<file path="src/rtl/mem_arbiter_pkg.sv">
// Shared FSM state and grant encodings for the memory-port arbiter.
package mem_arbiter_pkg;

    typedef enum logic [1:0] {
        ARB_IDLE = 2'd0,
        ARB_ACC  = 2'd1,
        ARB_DONE = 2'd2
    } arb_state_t;

    typedef enum logic {
        GNT_CPU = 1'b0,
        GNT_DBG = 1'b1
    } gnt_t;

endpackage

</file>
<file path="src/rtl/mem_arbiter_pick.sv">
// Combinational 2-way winner select; zero latency.
// No backpressure: o_vld only says some master is eligible this cycle.
module mem_arbiter_pick
    import mem_arbiter_pkg::*;
#(
    parameter int FIXED_PRIO = 0
) (
    input  logic i_c_req,
    input  logic i_d_req,
    input  logic i_d_lock,
    input  gnt_t i_last_grant,
    output logic o_vld,
    output gnt_t o_grant
);

    logic w_c_ok;

    assign w_c_ok = i_c_req && !i_d_lock;

    always_comb begin
        o_vld   = w_c_ok || i_d_req;
        o_grant = GNT_CPU;
        if (w_c_ok && i_d_req) begin
            // On a tie the debug master wins outright, or the master not served last
            o_grant = ((FIXED_PRIO != 0) || (i_last_grant == GNT_CPU)) ? GNT_DBG : GNT_CPU;
        end else if (i_d_req) begin
            o_grant = GNT_DBG;
        end
    end

endmodule

</file>
<file path="src/rtl/mem_arbiter.sv">
// Shares one synchronous memory port between CPU and debug masters; ack 3 cycles after sampled req.
// Masters hold req until their one-cycle ack; at most one access per 3 cycles.
module mem_arbiter
    import mem_arbiter_pkg::*;
#(
    parameter int WIDTH         = 32,
    parameter int MEM_ADDR_SIZE = 12,
    parameter int FIXED_PRIO    = 0
) (
    input  logic                     i_clk,
    input  logic                     i_reset,
    input  logic                     i_c_req,
    input  logic                     i_c_wen,
    input  logic [MEM_ADDR_SIZE-1:0] i_c_addr,
    input  logic [WIDTH-1:0]         i_c_wdata,
    output logic                     o_c_ack,
    output logic [WIDTH-1:0]         o_c_rdata,
    input  logic                     i_d_req,
    input  logic                     i_d_wen,
    input  logic [MEM_ADDR_SIZE-1:0] i_d_addr,
    input  logic [WIDTH-1:0]         i_d_wdata,
    output logic                     o_d_ack,
    output logic [WIDTH-1:0]         o_d_rdata,
    input  logic                     i_d_lock,
    output logic [MEM_ADDR_SIZE-1:0] o_mem_addr,
    output logic                     o_mem_wen,
    output logic [WIDTH-1:0]         o_mem_wdata,
    input  logic [WIDTH-1:0]         i_mem_rdata,
    output logic                     o_busy
);

    arb_state_t                 r_state;
    arb_state_t                 w_state_nxt;
    gnt_t                       r_grant;
    gnt_t                       r_last_grant;
    gnt_t                       w_pick_grant;
    logic                       w_pick_vld;
    logic [MEM_ADDR_SIZE-1:0]   r_mem_addr;
    logic                       r_mem_wen;
    logic [WIDTH-1:0]           r_mem_wdata;
    logic                       r_c_ack;
    logic                       r_d_ack;
    logic [WIDTH-1:0]           r_c_rdata;
    logic [WIDTH-1:0]           r_d_rdata;

    mem_arbiter_pick #(
        .FIXED_PRIO (FIXED_PRIO)
    ) u_pick (
        .i_c_req      (i_c_req),
        .i_d_req      (i_d_req),
        .i_d_lock     (i_d_lock),
        .i_last_grant (r_last_grant),
        .o_vld        (w_pick_vld),
        .o_grant      (w_pick_grant)
    );

    always_comb begin
        w_state_nxt = r_state;
        case (r_state)
            ARB_IDLE: if (w_pick_vld) w_state_nxt = ARB_ACC;
            ARB_ACC:  w_state_nxt = ARB_DONE;
            ARB_DONE: w_state_nxt = ARB_IDLE;
            default:  w_state_nxt = ARB_IDLE;
        endcase
    end

    always_ff @(posedge i_clk) begin
        if (!i_reset) begin
            r_state      <= ARB_IDLE;
            r_grant      <= GNT_CPU;
            r_last_grant <= GNT_DBG;
            r_mem_addr   <= '0;
            r_mem_wen    <= 1'b0;
            r_mem_wdata  <= '0;
            r_c_ack      <= 1'b0;
            r_d_ack      <= 1'b0;
            r_c_rdata    <= '0;
            r_d_rdata    <= '0;
        end else begin
            r_state <= w_state_nxt;
            r_c_ack <= 1'b0;
            r_d_ack <= 1'b0;
            case (r_state)
                ARB_IDLE: begin
                    if (w_pick_vld) begin
                        r_grant     <= w_pick_grant;
                        r_mem_addr  <= (w_pick_grant == GNT_DBG) ? i_d_addr  : i_c_addr;
                        r_mem_wen   <= (w_pick_grant == GNT_DBG) ? i_d_wen   : i_c_wen;
                        r_mem_wdata <= (w_pick_grant == GNT_DBG) ? i_d_wdata : i_c_wdata;
                    end
                end
                ARB_ACC: begin
                    r_mem_wen <= 1'b0;
                end
                ARB_DONE: begin
                    // Memory data is valid now; ack and data leave registered together
                    r_last_grant <= r_grant;
                    if (r_grant == GNT_DBG) begin
                        r_d_ack   <= 1'b1;
                        r_d_rdata <= i_mem_rdata;
                    end else begin
                        r_c_ack   <= 1'b1;
                        r_c_rdata <= i_mem_rdata;
                    end
                end
                default: r_mem_wen <= 1'b0;
            endcase
        end
    end

    assign o_mem_addr  = r_mem_addr;
    assign o_mem_wen   = r_mem_wen;
    assign o_mem_wdata = r_mem_wdata;
    assign o_c_ack     = r_c_ack;
    assign o_d_ack     = r_d_ack;
    assign o_c_rdata   = r_c_rdata;
    assign o_d_rdata   = r_d_rdata;
    assign o_busy      = (r_state != ARB_IDLE);

endmodule

</file>
<file path="config.mk">
export PLATFORM = ihp-sg13g2
export DESIGN_NAME = mem_arbiter
export DESIGN_NICKNAME = d
export VERILOG_FILES = /design/src/rtl/mem_arbiter_pkg.sv /design/src/rtl/mem_arbiter_pick.sv /design/src/rtl/mem_arbiter.sv
export SDC_FILE = /design/constraint.sdc
export NUM_CORES = 1
export LEC_CHECK = 0
export ABC_AREA = 1
export CAP_MARGIN = 20
export CORE_ASPECT_RATIO = 1.2
export CORE_MARGIN = 30
export CORE_UTILIZATION = 25
export CTS_CLUSTER_SIZE = 5
export DETAILED_ROUTE_END_ITERATION = 8
export DONT_BUFFER_PORTS = 1
export GPL_TIMING_DRIVEN = 1
export MAX_ROUTING_LAYER = Metal4
export PLACE_DENSITY = 0.37
export SLEW_MARGIN = 0
export SYNTH_ARGS = -nofsm -noshare
export SYNTH_HDL_FRONTEND = slang
export SYNTH_SLANG_ARGS = --single-unit
</file>
<file path="constraint.sdc">
create_clock -name i_clk -period 1.4 [get_ports i_clk]
set_clock_uncertainty 0.15 [all_clocks]
set_input_delay 0.28 -clock i_clk [delete_from_list [all_inputs] [get_ports i_clk]]
set_output_delay 0.28 -clock i_clk [all_outputs]
set_load 0.03 [all_outputs]
</file>
* After elaboration in Yosys (flattened, before gate mapping)
Cells that the tools add are included.
** Word-level totals
- Register bits after elaboration :: 115
- Output and inout bits :: 112
- Logic and storage cells :: 38
** Cells by class
- Equality and inequality tests :: 3
- Muxes and demuxes :: 12
- Bitwise operators :: 2
- Reduce and logical (&&, ||, !) cells :: 11
** Operator list (number)
- $mux 32 :: 1
- $mux 12 :: 1
- $reduce_and 2->1 :: 5
- $mux 1 :: 7
- $pmux 2 s2 :: 1
- $eq 2x1->1 const B :: 1
- $eq 2x2->1 const B :: 1
- $logic_and 1x1->1 :: 2
- $logic_not 2->1 :: 1
- $mux 2 :: 1
- $ne 2x1->1 const B :: 1
- $not 1->1 :: 2
- $pmux 1 s2 :: 1
- $reduce_bool 2->1 :: 1
- $logic_not 1->1 :: 1
- $logic_or 1x1->1 :: 1

* Longest topological paths before layout
- Depth after elaboration :: 7
- Gate-level depth with buffers :: 8
- Gate-level depth less buffers :: 6

* Modules after synthesis
From an unflattened synthesis, not the netlist that was laid out.
** Second synthesis, totals
- Cell total of the unflattened synthesis :: 804
- Area total of the unflattened synthesis :: 10832.0 um^2
** Modules (own cells, without submodules)
- mem_arbiter :: times used 1, cells an instance 799, area each 10779.4 um^2, seq. area each 5633.7 um^2
- mem_arbiter_pick :: times used 1, cells an instance 5, area each 52.6 um^2, seq. area each 0.0 um^2

* Worst setup path before layout
No wires, ideal clock.
- Kind :: flip-flop to flip-flop
- Start point :: register r_state[0]
- End point :: register r_grant
- Library setup time :: 121 ps
- Data arrival time :: 910 ps
- Required time :: 1129 ps
- Path slack :: 218 ps
- Cell stages (with the launch flop) :: 8
- Buffers on the path :: 2
- Period minus slack after synthesis :: 1182 ps
- Cell sequence :: dfrbpq_1 -> inv_4 -> nand2_1 -> a21oi_2 -> buf_8 -> buf_16 -> nand2_1 -> a21oi_2
** Between the ends
- Longest elaborated chain between the ends :: 2
** RTL lines
- start, declared :: RTL line mem_arbiter.sv:32 : arb_state_t r_state;
- start signal, assigned :: RTL line mem_arbiter.sv:80 : r_state <= w_state_nxt;
- $logic_not 2->1 :: RTL line mem_arbiter.sv:83 : case (r_state)
- $reduce_and 2->1 (no source line)
- end signal, assigned :: RTL line mem_arbiter.sv:86 : r_grant <= w_pick_grant;
- end, declared :: RTL line mem_arbiter.sv:34 : gnt_t r_grant;
Every way passes these cells.
A chain may end at the register's enable or synchronous reset.

* Final worst setup path
- Start point :: register r_state[0]
- End point :: register r_mem_addr[9], in the netlist o_mem_addr[9]
** Between the ends
- Longest elaborated chain between the ends :: 2
** RTL lines
- $logic_not 2->1 :: RTL line mem_arbiter.sv:83
- $reduce_and 2->1 (no source line)
- end signal, assigned :: RTL line mem_arbiter.sv:87 : r_mem_addr <= (w_pick_grant == GNT_DBG) ? i_d_addr : i_c_addr;
- end, declared :: RTL line mem_arbiter.sv:38 : logic [MEM_ADDR_SIZE-1:0] r_mem_addr;
Every way passes these cells.

==> impl_metrics.env <==
export IMPL_run_status="finished with violations"
export IMPL_violations="negative hold slack, max-fanout violations"
export IMPL_synth_top_area_cell="dfrbpq_1"
export IMPL_worstSetupPathType="flop to flop"
export IMPL_rows=57
export IMPL_slew_headroom=0.8384
export IMPL_well_tap_count=0
export IMPL_r2r_slack_ns=0.04
export IMPL_post_drt_wl_per_cell_microns=34.73
export IMPL_ys_seq_area_frac=0.5803
export IMPL_wl_metal4_microns=767
export IMPL_numCtsBuffers=49
export IMPL_synth_cell_types=21
export IMPL_cts_root_buf="buf_8"
export IMPL_synthFlopType="dfrbpq_1"
export IMPL_busiest_layer="Metal2"
export IMPL_arrival_ns=1.45
export IMPL_layout_min_cycle_time_ns=1.356
export IMPL_worstSetupEndpointType="flop"
export IMPL_power_mw=10.55
export IMPL_gp_congestion=0.7267
export IMPL_cts_buffer_depth=3
export IMPL_die_area_sq_mm=0.06618
export IMPL_antenna_found_initial=0
export IMPL_fillers=2429
export IMPL_fin_ws_ns=0.04359
export IMPL_wl_microns=30840
export IMPL_maxCapViolations=0
export IMPL_ys_top_cells_by_area="dfrbpq_1 58%, a21oi_1 11%, o21ai_1 10%, nand2_1 5.7%, inv_1 3.8%"
export IMPL_vias=4873
export IMPL_hold_violations=9
export IMPL_drv_slew=0
export IMPL_initial_utilization=0.2510
export IMPL_clock_latency_ns=0.36
export IMPL_metal3_length_microns=14790
export IMPL_drcViolationCount=0
export IMPL_drt_iter0_drc=342
export IMPL_hold_class="input pin to flop"
export IMPL_use_metal3=0.1009
export IMPL_post_synth_top_count_cell="dfrbpq_1"
export IMPL_track_usage=0.08056
export IMPL_tightest_slew_ns=0.4052
export IMPL_min_delay_start="i_reset"
export IMPL_cp_start_kind="flop"
export IMPL_grt_pass1_wl_microns=41960
export IMPL_syn_area_per_cell_sq_um=17.40
export IMPL_cts_setup_buffers=0
export IMPL_power_density_mw_per_mm2=734.1
export IMPL_timing_rr_start="r_state[0]$_SDFFE_PN0P_"
export IMPL_die_x_microns=239.9
export IMPL_wl_metal2_microns=15290
export IMPL_setup_violations_final=0
export IMPL_dr_pass1_iters=4
export IMPL_ant_nets=0
export IMPL_holdWs_ns=-0.04510
export IMPL_io_buffers=0
export IMPL_register_area_sq_mm=0.005634
export IMPL_cts_sinks=115
export IMPL_synth_warnings=1
export IMPL_syn_inst=558
export IMPL_clkSlewWorstSetupHoldPaths_ns=0.03
export IMPL_rsz0062_at_grt="no"
export IMPL_p_leak_nw=1634
export IMPL_area_growth_pct=48.05
export IMPL_pre_cts_slack_ns=-0.08763
export IMPL_io_pins=239
export IMPL_design_core_area_sq_mm=0.03868
export IMPL_vdd_drop_max_uv=8381
export IMPL_synth_area_sq_mm=0.009709
export IMPL_synth_top_area_share=0.5803
export IMPL_grt_pass1_vias=5161
export IMPL_fmax_mhz=737.2
export IMPL_grt_use_metal2=0.1333
export IMPL_crit_path_start="r_state[0]$_SDFFE_PN0P_"
export IMPL_num_antenna_cells=0
export IMPL_use_metal4=0.001957
export IMPL_die_h_microns=275.9
export IMPL_dp_final_hpwl_microns=22320
export IMPL_cp_max_fo=8
export IMPL_grt_ovfl_total=0
export IMPL_synth_commonest_cells="115 x dfrbpq_1, 114 x a21oi_1, 109 x o21ai_1, 76 x nand2_1, 67 x inv_1"
export IMPL_vias_per_cell=5.488
export IMPL_multi_input_area_sq_mm=0.002914
export IMPL_final_nets=1004
export IMPL_fin_crit_sh=0.9689
export IMPL_synth_seq_cells=115
export IMPL_htree_levels=5
export IMPL_critPathRequiredTime_ns=1.50
export IMPL_grt_max_degree=80
export IMPL_layout_drive_gt1_share=0.1261
export IMPL_cts_tree="built"
export IMPL_drv_fanout=4
[path summary, 6_finish.rpt]
kind	endpoint	cells past startpoint
worst max-delay path	o_mem_addr[9]$_SDFFE_PN0P_	8
worst min-delay path	o_mem_wdata[3]$_SDFFE_PN0P_	3
worst max register to register	o_mem_addr[9]$_SDFFE_PN0P_	8
worst min register to register	r_state[1]$_SDFFE_PN0P_	1
[placed cells by master (no fill, tap or decap), drive strengths merged]
cell type,netlist,final
a21oi,123,123
inv,73,86
nand2,86,86
buf,40,110
dlygate4sd3,0,133
nand3,5,5
tiehi,1,115
o21ai,109,109
nor3,1,1
dfrbpq,115,115
nor2,4,4
nand2b,1,1
[kinds of logic after synthesis]
family,count (synthesis),synth area share
buffers and inverters,113,0.1189
AND/OR/NAND/NOR,97,0.07830
other,1,0.0007475
AO/OA/AOI/OAI,232,0.2218
flip-flops,115,0.5803
[per-layer routing]
| layer | vias to the layer above | share of wire |
|---|---|---|
| Metal4 | 0 | 0.025 |
| Metal2 | 2248 | 0.50 |
| Metal3 | 149 | 0.48 |
| Metal1 | 2476 | - |
| Metal5 | - | 0 |
[through the flow]
stage / util / hold slack (ns) / cell area, sq um / setup TNS (ns) / std cells
after CTS: 0.3634 / -0.1277 / 14050 / 0 / 872
final: 0.3716 / -0.04510 / 14370 / 0 / 888
after global placement: 0.2721 / 0.1379 / 10520 / 0 / 690
after floorplan: - / 0.1235 / 10540 / 0 / 672
after global routing: 0.3716 / -0.01804 / 14370 / 0 / 888
after detailed placement: 0.2723 / 0.1402 / 10530 / -0.4929 / 691
[flip-flops by register name, summed over array words and instances (netlist names)]
signal,count
r_state,2
o_c_ack,1
o_mem_wdata,32
r_grant,1
r_last_grant,1
o_mem_addr,12
o_mem_wen,1
o_c_rdata,32
o_d_rdata,32
o_d_ack,1
[cell type report]
type / instances / share of cell area
clock buffer: 49 / 0.1046
tie: 115 / 0.05807
multi-input combinational: 329 / 0.2027
sequential: 115 / 0.3919
inverter: 73 / 0.02992
timing repair buffer: 194 / 0.2078
clock inverter: 13 / 0.004923
[report_power, final]
part	switching (mW)	total, mW	internal [mW]
Sequential	0.296	5.00	4.70
Clock	1.36	4.78	3.41
Combinational	0.383	0.779	0.396
[worst max-delay path, cell delays in order, from the launching register on]
cell and delay [ns]:
dfrbpq_1 0.21, inv_4 0.04, nand2_1 0.08, a21oi_2 0.15, buf_4 0.17, buf_8 0.08, buf_1 0.18, o21ai_1 0.09
a21oi_1 0.08
[repair_timing]
item | in CTS | in global routing
hold buffers | 119 | 16
resized for setup | 1 | 0
endpoints found under the setup margin | 2 | 0
endpoints found under the hold margin | 110 | 61
Power figures use the tool's default switching activity.
